**config.mk**
```make
export PLATFORM = ihp-sg13g2
export DESIGN_NAME = seq_binary_mac_flat
export DESIGN_NICKNAME = d
export VERILOG_FILES = /design/src/rtl/mac_pkg.sv /design/src/rtl/seq_binary_mac_if.sv /design/src/rtl/comb_binary_sub.sv /design/src/rtl/seq_binary_mac.sv /design/src/flat_wrapper.sv
export SDC_FILE = /design/constraint.sdc
export NUM_CORES = 1
export LEC_CHECK = 0
export BUFFER_PORTS_ARGS = -buffer_cell sg13g2_buf_2
export CORE_AREA = 20 20 159 162
export CTS_BUF_LIST = sg13g2_buf_4 sg13g2_buf_8 sg13g2_buf_16
export CTS_CLUSTER_DIAMETER = 50
export CTS_CLUSTER_SIZE = 4
export DETAILED_ROUTE_END_ITERATION = 16
export DIE_AREA = 0 0 179 182
export PLACE_DENSITY = 0.43
export SYNTH_ARGS = -nofsm -noshare
export SYNTH_HDL_FRONTEND = slang
export SYNTH_SLANG_ARGS = --single-unit
export TNS_END_PERCENT = 30
```
**constraint.sdc**
```tcl
create_clock -name clock -period 4.5 [get_ports clock]
set_input_delay 0.9 -clock clock [delete_from_list [all_inputs] [get_ports clock]]
set_output_delay 0.9 -clock clock [all_outputs]
set_load 0.01 [all_outputs]
```
**src/rtl/mac_pkg.sv**
```systemverilog
// Shared types and sizing helpers for the sequential dot-product MAC.
package mac_pkg;

  typedef enum logic [1:0] {
    IDLE = 2'd0,
    BUSY = 2'd1,
    DONE = 2'd2
  } mac_state_e;

  // Product width plus headroom for SETS terms plus extra accumulation room.
  function automatic int mac_width(input int size, input int sets);
    return 2 * size + $clog2(sets) + 4;
  endfunction

  localparam int DEFAULT_SIZE  = 4;
  localparam int DEFAULT_SETS  = 2;
  localparam int DEFAULT_OUT_W = mac_width(DEFAULT_SIZE, DEFAULT_SETS);

endpackage

```
**src/rtl/seq_binary_mac_if.sv**
```systemverilog
// Request/response bundle of the MAC: request handshake with operands, result handshake.
interface seq_binary_mac_if
  import mac_pkg::*;
#(
  parameter int SIZE  = DEFAULT_SIZE,
  parameter int SETS  = DEFAULT_SETS,
  parameter int OUT_W = mac_width(SIZE, SETS)
) ();

  logic                 in_valid;
  logic                 in_ready;
  logic [SETS*SIZE-1:0] a;
  logic [SETS*SIZE-1:0] b;
  logic                 acc_mode;
  logic                 out_valid;
  logic                 out_ready;
  logic [OUT_W-1:0]     out;
  logic                 overflow;

  modport master (
    output in_valid, a, b, acc_mode, out_ready,
    input  in_ready, out_valid, out, overflow
  );

  modport slave (
    input  in_valid, a, b, acc_mode, out_ready,
    output in_ready, out_valid, out, overflow
  );

endinterface

```
**src/rtl/comb_binary_sub.sv**
```systemverilog
// Unsigned combinational shift-and-add multiplier, SIZE x SIZE -> 2*SIZE bits.
module comb_binary_sub #(
  parameter int SIZE = 4
) (
  input  logic [SIZE-1:0]   a_i,
  input  logic [SIZE-1:0]   b_i,
  output logic [2*SIZE-1:0] product_o
);

  logic [2*SIZE-1:0] a_ext;

  assign a_ext = {{SIZE{1'b0}}, a_i};

  // NOTE: blocking assignments are correct here -- each loop step reads the
  // running sum produced by the previous step within the same evaluation.
  always_comb begin
    product_o = '0;
    for (int i = 0; i < SIZE; i++) begin
      if (b_i[i]) begin
        product_o = product_o + (a_ext << i);
      end
    end
  end

endmodule

```
**src/rtl/seq_binary_mac.sv**
```systemverilog
// Sequential dot-product MAC: one element pair per cycle through a shared multiplier.
module seq_binary_mac
  import mac_pkg::*;
#(
  parameter int SIZE  = DEFAULT_SIZE,
  parameter int SETS  = DEFAULT_SETS,
  parameter int OUT_W = mac_width(SIZE, SETS)
) (
  input logic             clock,
  input logic             reset,
  seq_binary_mac_if.slave bus
);

  localparam int IDX_W = (SETS > 1) ? $clog2(SETS) : 1;
  localparam logic [IDX_W-1:0] LAST_IDX = IDX_W'(SETS - 1);

  mac_state_e           state_q, state_d;
  logic [OUT_W-1:0]     acc_q, acc_d;
  logic                 ovf_q, ovf_d;
  logic [IDX_W-1:0]     idx_q, idx_d;
  logic [SETS*SIZE-1:0] a_q, a_d;
  logic [SETS*SIZE-1:0] b_q, b_d;
  logic                 mode_q, mode_d;

  logic [SIZE-1:0]      a_el, b_el;
  logic [2*SIZE-1:0]    prod;
  logic [OUT_W-1:0]     acc_base;
  logic                 ovf_base;
  logic [OUT_W:0]       sum_w;

  // NOTE: every signal written in an always_comb gets a default first, so no
  // path can leave it unassigned and infer a latch.
  always_comb begin
    a_el = '0;
    b_el = '0;
    for (int i = 0; i < SETS; i++) begin
      if (idx_q == IDX_W'(i)) begin
        a_el = a_q[i*SIZE +: SIZE];
        b_el = b_q[i*SIZE +: SIZE];
      end
    end
  end

  comb_binary_sub #(
    .SIZE(SIZE)
  ) u_mul (
    .a_i      (a_el),
    .b_i      (b_el),
    .product_o(prod)
  );

  // First element of a fresh (non-accumulating) request always starts from zero.
  always_comb begin
    acc_base = acc_q;
    ovf_base = ovf_q;
    if ((idx_q == '0) && !mode_q) begin
      acc_base = '0;
      ovf_base = 1'b0;
    end
    sum_w = {1'b0, acc_base} + (OUT_W + 1)'(prod);
  end

  always_comb begin
    state_d = state_q;
    acc_d   = acc_q;
    ovf_d   = ovf_q;
    idx_d   = idx_q;
    a_d     = a_q;
    b_d     = b_q;
    mode_d  = mode_q;

    unique case (state_q)
      IDLE: begin
        if (bus.in_valid) begin
          a_d     = bus.a;
          b_d     = bus.b;
          mode_d  = bus.acc_mode;
          idx_d   = '0;
          state_d = BUSY;
          if (!bus.acc_mode) begin
            acc_d = '0;
            ovf_d = 1'b0;
          end
        end
      end
      BUSY: begin
        acc_d = sum_w[OUT_W-1:0];
        ovf_d = ovf_base | sum_w[OUT_W];
        if (idx_q == LAST_IDX) begin
          idx_d   = '0;
          state_d = DONE;
        end else begin
          idx_d = idx_q + IDX_W'(1);
        end
      end
      DONE: begin
        if (bus.out_ready) begin
          state_d = IDLE;
        end
      end
      default: state_d = IDLE;
    endcase
  end

  // NOTE: sequential state uses non-blocking assignments so every register
  // samples its next value from the same pre-edge snapshot. The operand
  // registers are plain flops, so clearing them on reset is cheap.
  always_ff @(posedge clock) begin
    if (reset) begin
      state_q <= IDLE;
      acc_q   <= '0;
      ovf_q   <= 1'b0;
      idx_q   <= '0;
      a_q     <= '0;
      b_q     <= '0;
      mode_q  <= 1'b0;
    end else begin
      state_q <= state_d;
      acc_q   <= acc_d;
      ovf_q   <= ovf_d;
      idx_q   <= idx_d;
      a_q     <= a_d;
      b_q     <= b_d;
      mode_q  <= mode_d;
    end
  end

  assign bus.in_ready  = (state_q == IDLE);
  assign bus.out_valid = (state_q == DONE);
  assign bus.out       = acc_q;
  assign bus.overflow  = ovf_q;

endmodule

```
**src/flat_wrapper.sv**
```systemverilog
// flat-port wrapper written by rule: the top's interface ports become plain ports
module seq_binary_mac_flat import mac_pkg::*;
#(
  parameter int SIZE  = DEFAULT_SIZE,
  parameter int SETS  = DEFAULT_SETS,
  parameter int OUT_W = mac_width(SIZE, SETS)
)
  (clock, reset, bus_in_valid, bus_a, bus_b, bus_acc_mode, bus_out_ready, bus_in_ready, bus_out_valid, bus_out, bus_overflow);
  seq_binary_mac_if #(.SIZE(SIZE), .SETS(SETS), .OUT_W(OUT_W)) bus_i ();
  input logic clock;
  input logic reset;
  input wire logic [$bits(bus_i.in_valid)-1:0] bus_in_valid;
  input wire logic [$bits(bus_i.a)-1:0] bus_a;
  input wire logic [$bits(bus_i.b)-1:0] bus_b;
  input wire logic [$bits(bus_i.acc_mode)-1:0] bus_acc_mode;
  input wire logic [$bits(bus_i.out_ready)-1:0] bus_out_ready;
  output wire logic [$bits(bus_i.in_ready)-1:0] bus_in_ready;
  output wire logic [$bits(bus_i.out_valid)-1:0] bus_out_valid;
  output wire logic [$bits(bus_i.out)-1:0] bus_out;
  output wire logic [$bits(bus_i.overflow)-1:0] bus_overflow;
  assign bus_i.in_valid = bus_in_valid;
  assign bus_i.a = bus_a;
  assign bus_i.b = bus_b;
  assign bus_i.acc_mode = bus_acc_mode;
  assign bus_i.out_ready = bus_out_ready;
  assign bus_in_ready = bus_i.in_ready;
  assign bus_out_valid = bus_i.out_valid;
  assign bus_out = bus_i.out;
  assign bus_overflow = bus_i.overflow;
  seq_binary_mac #(.SIZE(SIZE), .SETS(SETS), .OUT_W(OUT_W)) u_core (.clock(clock), .reset(reset), .bus(bus_i));
endmodule
```
==> impl_metrics.toml, run 1 <==
[setup_path]
crit_path_frequent_cell = "buf_1"
critPathMaxFanout = 8
crit_required_ns = 4.55
cp_top_family = "simple AND/OR/NAND/NOR gates"
critPathKind = "reg2reg"
worstPathCellList = "buf_1 -> buf_1 -> nor2b_1 -> a22oi_1 -> nand2_1 -> a221oi_1 -> xor2_1 -> nor2_2 -> mux2_1 -> or4_1 -> nor4_2 -> buf_1 -> nand4_1 -> nand4_1 -> a21oi_2 -> mux2_1 -> a21oi_2"
end_kind = "flop"
critPathBufInv = 3
worstPathArrival_ns = 3.45
crit_path_top_delay_cell = "a221oi_1"
start_kind = "flop"
cp_slowest_stage_delay_ns = 0.33

[routing]
dr_total_vias = 3089
wl_um = 12800
drcViolationCount = 0
post_drt_wl_per_cell_um = 25.0
antenna_left = 0
dr.pass1.iters = 4
viasPerCell = 6.03
drt-initial-drc-count = 120

[floorplanning]
start_util_pct = 30.2
die_w_um = 179
coreArea_um2 = 18900
row_count = 36
dieArea_um2 = 32600
pin_count = 37
taps = 0
fp.dieH_um = 182

[sta]
finalHoldViolCount = 0
max_slew_margin_pct = 85.1
tns_ns = 0
drv_fanout = 0
setup_violations = 0
slew_violations = 0
max_slew.worst_pin.slew_ns = 0.374
fin_crit_sh_pct = 75.5
min_period_ns = 3.40
rsz0062_at_grt = "no"
clock_skew_ns = 0.00608
timing.fmax_mhz = 294

[clocking]
cts_resized = 0
clock_sinks = 34
hold_buffers = 0
cts_tree = "done"
clk_latency_ns = 0.18
clkSlewWorstSetupHoldPaths_ns = 0.03
cts_buffer_depth = 2
cts_inserted_buffers = 9
postCtsSetupBuffers = 0
ctsHtreeMaxLevel = 3
cts_root_buf = "buf_8"

[final_layout]
area_growth_pct = 9.85
final_cell_count_no_fill = 512
num_antenna_cells = 0
fill_cells = 1307
drive_above_1_share_pct = 11.5
nNetsFinal = 529

[place]
port_buffers = 36
place_hpwl_um = 10000
place_congestion = 0.487
dp.cells = 497

[power]
p_leak_nw = 802
ir_drop_mv = 2.47
powerDensity_nw_per_um2 = 128

[synthesis]
syn_avg_cell_area_um2 = 13.2
yosysSeqAreaShare_pct = 29.3
ys_types = 39
ys_warn_count = 1
netlist_instances = 432
synth_flop_cell = "dfrbpq_1"
syn_area_um2 = 5690
synth_seq_cells = 34

[grt]
grt_pass1_wl_um = 20300
grt_pass1_vias = 3260
overflow = 0
grt_usage_pct = 5.50
grt_max_degree = 9
antenna_found_initial = 0

[flow_run]
maxCapViolCount = 0

[run_status]
status = "finished clean"

[worst_hold_path]
hold_class = "reg2reg"
layer usage:
layer / vias up / routed length, um / global-route usage, %
Metal5: - / 0 / 0
Metal4: 0 / 140 / 0
Metal3: 35 / 5990 / 9.29
Metal2: 1395 / 6660 / 13.0
Metal1: 1659 / - / -
Yosys cell counts (5+ instances only):
master	instances	area, um2
nand4_1	12	131
buf_4	5	72.6
a221oi_1	10	145
dfrbpq_1	34	1670
buf_1	17	123
xnor2_1	7	102
xor2_1	7	102
a22oi_1	13	141
nand3_1	9	81.6
nor2b_1	12	109
inv_1	15	81.6
nor3_1	9	81.6
a21oi_1	50	454
and3_1	6	76.2
o21ai_1	32	290
nand2b_1	5	45.4
and2_1	14	127
nor2_1	38	276
a21o_1	8	102
nand2_1	70	508
mux2_1	16	290
registers in the layout, summed over array words and instances, names as in the netlist:
name / flops
u_core.state_q: 2
u_core.bus.overflow: 1
u_core.mode_q: 1
u_core.a_q: 8
u_core.b_q: 8
u_core.bus.out: 13
u_core.idx_q: 1
layout make-up:
| class | count | area, um2 | area share, % |
|---|---|---|---|
| clock buffer | 9 | 212 | 3.40 |
| sequential | 34 | 1670 | 26.6 |
| multi-input combinational | 350 | 3480 | 55.7 |
| tie | 34 | 247 | 3.95 |
| timing repair buffer | 64 | 530 | 8.47 |
| inverter | 15 | 81.6 | 1.31 |
| clock inverter | 6 | 32.7 | 0.522 |
placed cells by master, fill, tap and decap left out, drive strengths merged, types with 13 or more instances in the layout:
cell	n
buf	73
a21oi	54
nand2	72
dfrbpq	34
and2	15
a22oi	13
o21ai	32
tiehi	34
mux2	18
nor2	40
inv	21
report_power, final:
part	switching, mW	internal, mW
sequential	0.0105	0.424
clock	0.0976	0.151
combinational	0.0742	0.0403
total	0.182	0.616
stage by stage:
stage          setup slack, ns  total power [mW]  cell area (um2)  hold WS (ns)  util (%)
6_report                  1.10             0.799             6250         0.294      33.1
5_1_grt                  0.832             0.834             6250         0.316      33.1
4_1_cts                   1.09             0.806             6250         0.301      33.1
3_5_place_dp              1.14             0.553             6010         0.292      31.8
3_3_place_gp              1.17             0.554             6010         0.289      31.8
2_1_floorplan             1.83             0.533             5930         0.277         -
worst register-to-register path, delay by kind of cell (launching register included):
kind,cells,stage delay (ns)
muxes,2,0.35
buffers and inverters,3,0.62
AOI/OAI and AO/OA,4,0.66
DFF,1,0.27
and+or+nand+nor,7,1.10
xor gates and xnor gates,1,0.28
worst paths after layout:
| kind | from | end | slack, ns | depth (start not counted) |
|---|---|---|---|---|
| max | u_core.idx_q | u_core.bus.out[11] | 1.10 | 17 |
| min | u_core.bus.overflow | u_core.bus.overflow | 0.29 | 2 |
| max reg2reg | u_core.idx_q | u_core.bus.out[11] | 1.10 | 17 |
| min reg2reg | u_core.bus.overflow | u_core.bus.overflow | 0.29 | 2 |
logic make-up after synthesis:
logic type             after synthesis  synth area share, %
other                                1                0.128
AO/OA/AOI/OAI                      117                 20.9
flip-flops                          34                 29.3
buffers and inverters               47                 9.40
XOR/XNOR                            14                 3.57
AND/OR/NAND/NOR                    201                 30.9
multiplexers                        18                 5.80
Note: power is estimated with default switching activity, not from simulation.
==> run 2: changes to the inputs <==
==> constraint.sdc (replaced) <==
create_clock -name clock -period 3.5 [get_ports clock]
set_input_delay 0.7 -clock clock [delete_from_list [all_inputs] [get_ports clock]]
set_output_delay 0.7 -clock clock [all_outputs]
set_load 0.01 [all_outputs]
==> impl_metrics.toml, run 2 (same netlist as run 1, synthesis figures left out) <==
[run_status]
status = "finished clean"

[sta]
drv_fanout = 0
max_slew_margin_pct = 85.6
timing.fmax_mhz = 317
slew_violations = 0
clock_skew_ns = 0.00535
finalHoldViolCount = 0
rsz0062_at_grt = "no"
tns_ns = 0
hold_slack_ns = 0.297
max_slew.worst_pin.slew_ns = 0.360
setup_violations = 0
min_period_ns = 3.15
fin_crit_sh_pct = 90.0

[clocking]
postCtsSetupBuffers = 0
cts_tree = "done"
clk_latency_ns = 0.18
hold_buffers = 0
cts_resized = 0
cts_root_buf = "buf_8"
clkSlewWorstSetupHoldPaths_ns = 0.03
ctsHtreeMaxLevel = 3
cts_inserted_buffers = 9
clock_sinks = 34
cts_buffer_depth = 2

[floorplanning]
row_count = 36
taps = 0
fp.dieH_um = 182
pin_count = 37
start_util_pct = 30.2
die_w_um = 179
coreArea_um2 = 18900
dieArea_um2 = 32600

[final_layout]
largest_register_ff_count = 13
drive_above_1_share_pct = 12.5
layout_common_cells = "nand2_1 (70), a21oi_1 (50), buf_2 (41)"
num_antenna_cells = 0
area_growth_pct = 11.2
nNetsFinal = 536
fill_cells = 1304
layout_commonest_cell = "nand2_1"

[grt]
antenna_found_initial = 0
grt_usage_pct = 5.47
grt_max_degree = 9
grt_pass1_wl_um = 20300
overflow = 0
grt_pass1_vias = 3153

[setup_path]
end_kind = "flop"
critPathKind = "reg2reg"
critPathMaxFanout = 8
start_kind = "flop"
crit_required_ns = 3.56
r2r_end = "u_core.bus.out[11]"
worstPathArrival_ns = 3.21
r2r_cells = 17
reg2reg_slack_ns = 0.35
rr_startpoint = "u_core.idx_q"

[worst_hold_path]
holdPathStages = 2
hold_class = "reg2reg"
hp-start = "u_core.bus.overflow"
hold_end = "u_core.bus.overflow"

[routing]
wl_um = 12700
antenna_left = 0
drt-initial-drc-count = 75
viasPerCell = 5.97
dr_total_vias = 3100
dr.pass1.iters = 4
post_drt_wl_per_cell_um = 24.4
drcViolationCount = 0

[power]
fin_total_pwr_mw = 1.04
ir_drop_mv = 1.66
powerDensity_nw_per_um2 = 164
p_leak_nw = 800

[place]
place_congestion = 0.492
port_buffers = 36
place_hpwl_um = 10000

[flow_run]
maxCapViolCount = 0
-- run 2: changes by cell type in the layout (fill, tap and decap cells not counted) --
| cell | before | now |
|---|---|---|
| buf_2 | 36 | 41 |
| buf_8 | 9 | 10 |
| buf_1 | 28 | 29 |
-- run 2: routing by layer --
layer   vias to the layer above  GRT usage (%)  wire (um)
Metal1                     1669              -          -
Metal2                     1396           13.3       6720
Metal3                       35           8.97       5810
Metal4                        0         0.0681        123
Metal5                        -              0          0
-- run 2: cell type report --
class                           instances  area, um2  share of cell area (%)
Clock buffer                            9        212                    3.35
Clock inverter                          6       32.7                   0.516
Inverter                               15       81.6                    1.29
Multi-Input combinational cell        350       3480                    55.0
Sequential cell                        34       1670                    26.3
Tie cell                               34        247                    3.90
Timing Repair Buffer                   71        606                    9.58
-- run 2: power by group --
group	internal, mW	switching, mW
Combinational	0.0558	0.0962
Clock	0.194	0.132
Sequential	0.546	0.0132
Total	0.795	0.241
-- run 2: worst max path at each step --
stage | startpoint | endpoint | slack, ns
2_1_floorplan | u_core.idx_q | u_core.bus.out[7] | 0.83
3_3_place_gp | u_core.idx_q | u_core.bus.overflow | 0.40
3_5_place_dp | u_core.idx_q | u_core.bus.out[11] | 0.32
4_1_cts | u_core.idx_q | u_core.bus.out[11] | 0.30
5_1_grt | u_core.idx_q | u_core.bus.out[12] | 0.02
6_report | u_core.idx_q | u_core.bus.out[11] | 0.35
-- run 2: worst max-delay path: stages (launching register included) --
cell and delay [ns]:
dfrbpq_1 0.28, buf_8 0.14, buf_2 0.11, mux2_1 0.22, buf_1 0.20, o21ai_1 0.09, a221oi_1 0.29, a22oi_1 0.25
nor2_1 0.13, a21oi_1 0.06, a221oi_1 0.30, mux2_1 0.20, nor4_1 0.06, o21ai_1 0.06, nand4_1 0.23, a21oi_2 0.18
mux2_1 0.20, a21oi_2 0.06
-- run 2: metrics by stage --
step / worst slack, ns / util (%) / cells / cell area [um2]
final: 0.349 / 33.5 / 519 / 6330
after global routing: 0.0199 / 33.5 / 519 / 6330
after floorplan: 0.830 / - / 465 / 5930
after global placement: 0.403 / 32.1 / 500 / 6050
after detailed placement: 0.325 / 32.1 / 500 / 6050
after CTS: 0.303 / 33.4 / 515 / 6300
==> run 3: changes to the inputs <==
--- a/config.mk
+++ b/config.mk
@@ -13,6 +13,7 @@
 export DETAILED_ROUTE_END_ITERATION = 16
 export DIE_AREA = 0 0 179 182
 export PLACE_DENSITY = 0.43
+export REMOVE_ABC_BUFFERS = 1
 export SYNTH_ARGS = -nofsm -noshare
 export SYNTH_HDL_FRONTEND = slang
 export SYNTH_SLANG_ARGS = --single-unit
==> impl_metrics.toml, run 3 (same netlist as run 1, synthesis figures left out) <==
[grt]
grt_max_degree = 9
antenna_found_initial = 0
grt_usage_pct = 5.46
grt_pass1_wl_um = 20500
grt_pass1_vias = 3229
overflow = 0

[routing]
metal2_length_um = 6640
viasPerCell = 5.97
dr_wl_metal3_um = 5830
wl_um = 12700
dr.pass1.iters = 4
dr_total_vias = 3093
post_drt_wl_per_cell_um = 24.5
antenna_left = 0
wl_metal4_um = 206
drt-initial-drc-count = 100
drcViolationCount = 0

[sta]
setup_violations = 0
rsz0062_at_grt = "no"
clock_skew_ns = 0.00334
drv_fanout = 0
fin_crit_sh_pct = 87.0
max_slew_margin_pct = 86.3
min_period_ns = 3.04
tns_ns = 0
max_slew.worst_pin.slew_ns = 0.343
slew_violations = 0
finalHoldViolCount = 0
timing.fmax_mhz = 328

[floorplanning]
taps = 0
die_w_um = 179
dieArea_um2 = 32600
start_util_pct = 30.2
fp.dieH_um = 182
pin_count = 37
coreArea_um2 = 18900
row_count = 36

[clocking]
clock_sinks = 34
clk_latency_ns = 0.17
cts_root_buf = "buf_8"
cts_resized = 0
cts_tree = "done"
cts_inserted_buffers = 9
hold_buffers = 0
cts_buffer_depth = 2
postCtsSetupBuffers = 0
ctsHtreeMaxLevel = 3
clkSlewWorstSetupHoldPaths_ns = 0.03

[setup_path]
critPathBufInv = 3
critPathKind = "reg2reg"
cp_top_family = "simple AND/OR/NAND/NOR gates"
worstPathCellList = "buf_1 -> buf_1 -> and2_1 -> a21oi_1 -> a221oi_1 -> nor3_1 -> a221oi_1 -> nand2_2 -> mux2_1 -> or4_1 -> nor4_2 -> buf_1 -> nand3_1 -> nand3_1 -> a21oi_2 -> mux2_1 -> a21oi_2"
crit_required_ns = 3.55
crit_path_frequent_cell = "buf_1"
start_kind = "flop"
critPathMaxFanout = 8
worstPathArrival_ns = 3.09
cp_slowest_stage_delay_ns = 0.31
crit_path_top_delay_cell = "nor4_2"
end_kind = "flop"

[place]
port_buffers = 36
place_congestion = 0.495
place_hpwl_um = 10100

[power]
powerDensity_nw_per_um2 = 164
fin_total_pwr_mw = 1.03
p_leak_nw = 803
ir_drop_mv = 1.66

[run_status]
status = "finished clean"

[final_layout]
largest_register_ff_count = 13
layout_common_cells = "nand2_1 (70), a21oi_1 (50), nor2_1 (38)"
fill_cells = 1289
num_antenna_cells = 0
fin_util_pct = 33.4
nNetsFinal = 535
drive_above_1_share_pct = 11.4
area_growth_pct = 10.6
layout_commonest_cell = "nand2_1"

[flow_run]
maxCapViolCount = 0

[worst_hold_path]
hold_class = "reg2reg"
-- run 3: worst min-delay path, stage by stage, from the launching register on --
cell and delay [ns]:
dfrbpq_1 0.17, nand2_1 0.03, a21oi_1 0.05
-- run 3: final timing paths --
kind	slack (ns)	to	from	depth (start not counted)
worst max-delay path	0.46	u_core.bus.out[11]	u_core.idx_q	17
worst min-delay path	0.29	u_core.bus.overflow	u_core.bus.overflow	2
worst max register to register	0.46	u_core.bus.out[11]	u_core.idx_q	17
worst min register to register	0.29	u_core.bus.overflow	u_core.bus.overflow	2
-- run 3: per-layer routing --
layer | part of all wire (%) | up-vias | track usage, %
Metal1 | - | 1672 | -
Metal2 | 52 | 1374 | 13.0
Metal3 | 46 | 47 | 9.11
Metal4 | 1.6 | 0 | 0.0545
Metal5 | 0 | - | 0
-- run 3: power by group --
| part | switching, mW | total (mW) | internal, mW |
|---|---|---|---|
| Sequential | 0.0121 | 0.558 | 0.546 |
| Clock | 0.127 | 0.321 | 0.194 |
| Combinational | 0.0973 | 0.151 | 0.0532 |
-- run 3: per-stage QoR --
step | hold WS (ns) | instances | instance area (um2) | worst slack [ns]
floorplan | 0.271 | 433 | 5480 | 0.481
global placement | 0.286 | 503 | 6050 | 0.511
detailed placement | 0.291 | 503 | 6050 | 0.471
CTS | 0.301 | 518 | 6300 | 0.453
global route | 0.314 | 518 | 6300 | 0.180
finish | 0.293 | 518 | 6300 | 0.455
-- run 3: area by class of cell --
| cell class | instances | area (um2) | share of cell area (%) |
|---|---|---|---|
| multi-input cells | 350 | 3480 | 55.3 |
| flip-flops and latches | 34 | 1670 | 26.5 |
| inverters | 15 | 81.6 | 1.30 |
| tie cells | 34 | 247 | 3.92 |
| repair buffers | 70 | 573 | 9.11 |
| clock inverters | 6 | 32.7 | 0.519 |
| clock buffers | 9 | 212 | 3.37 |
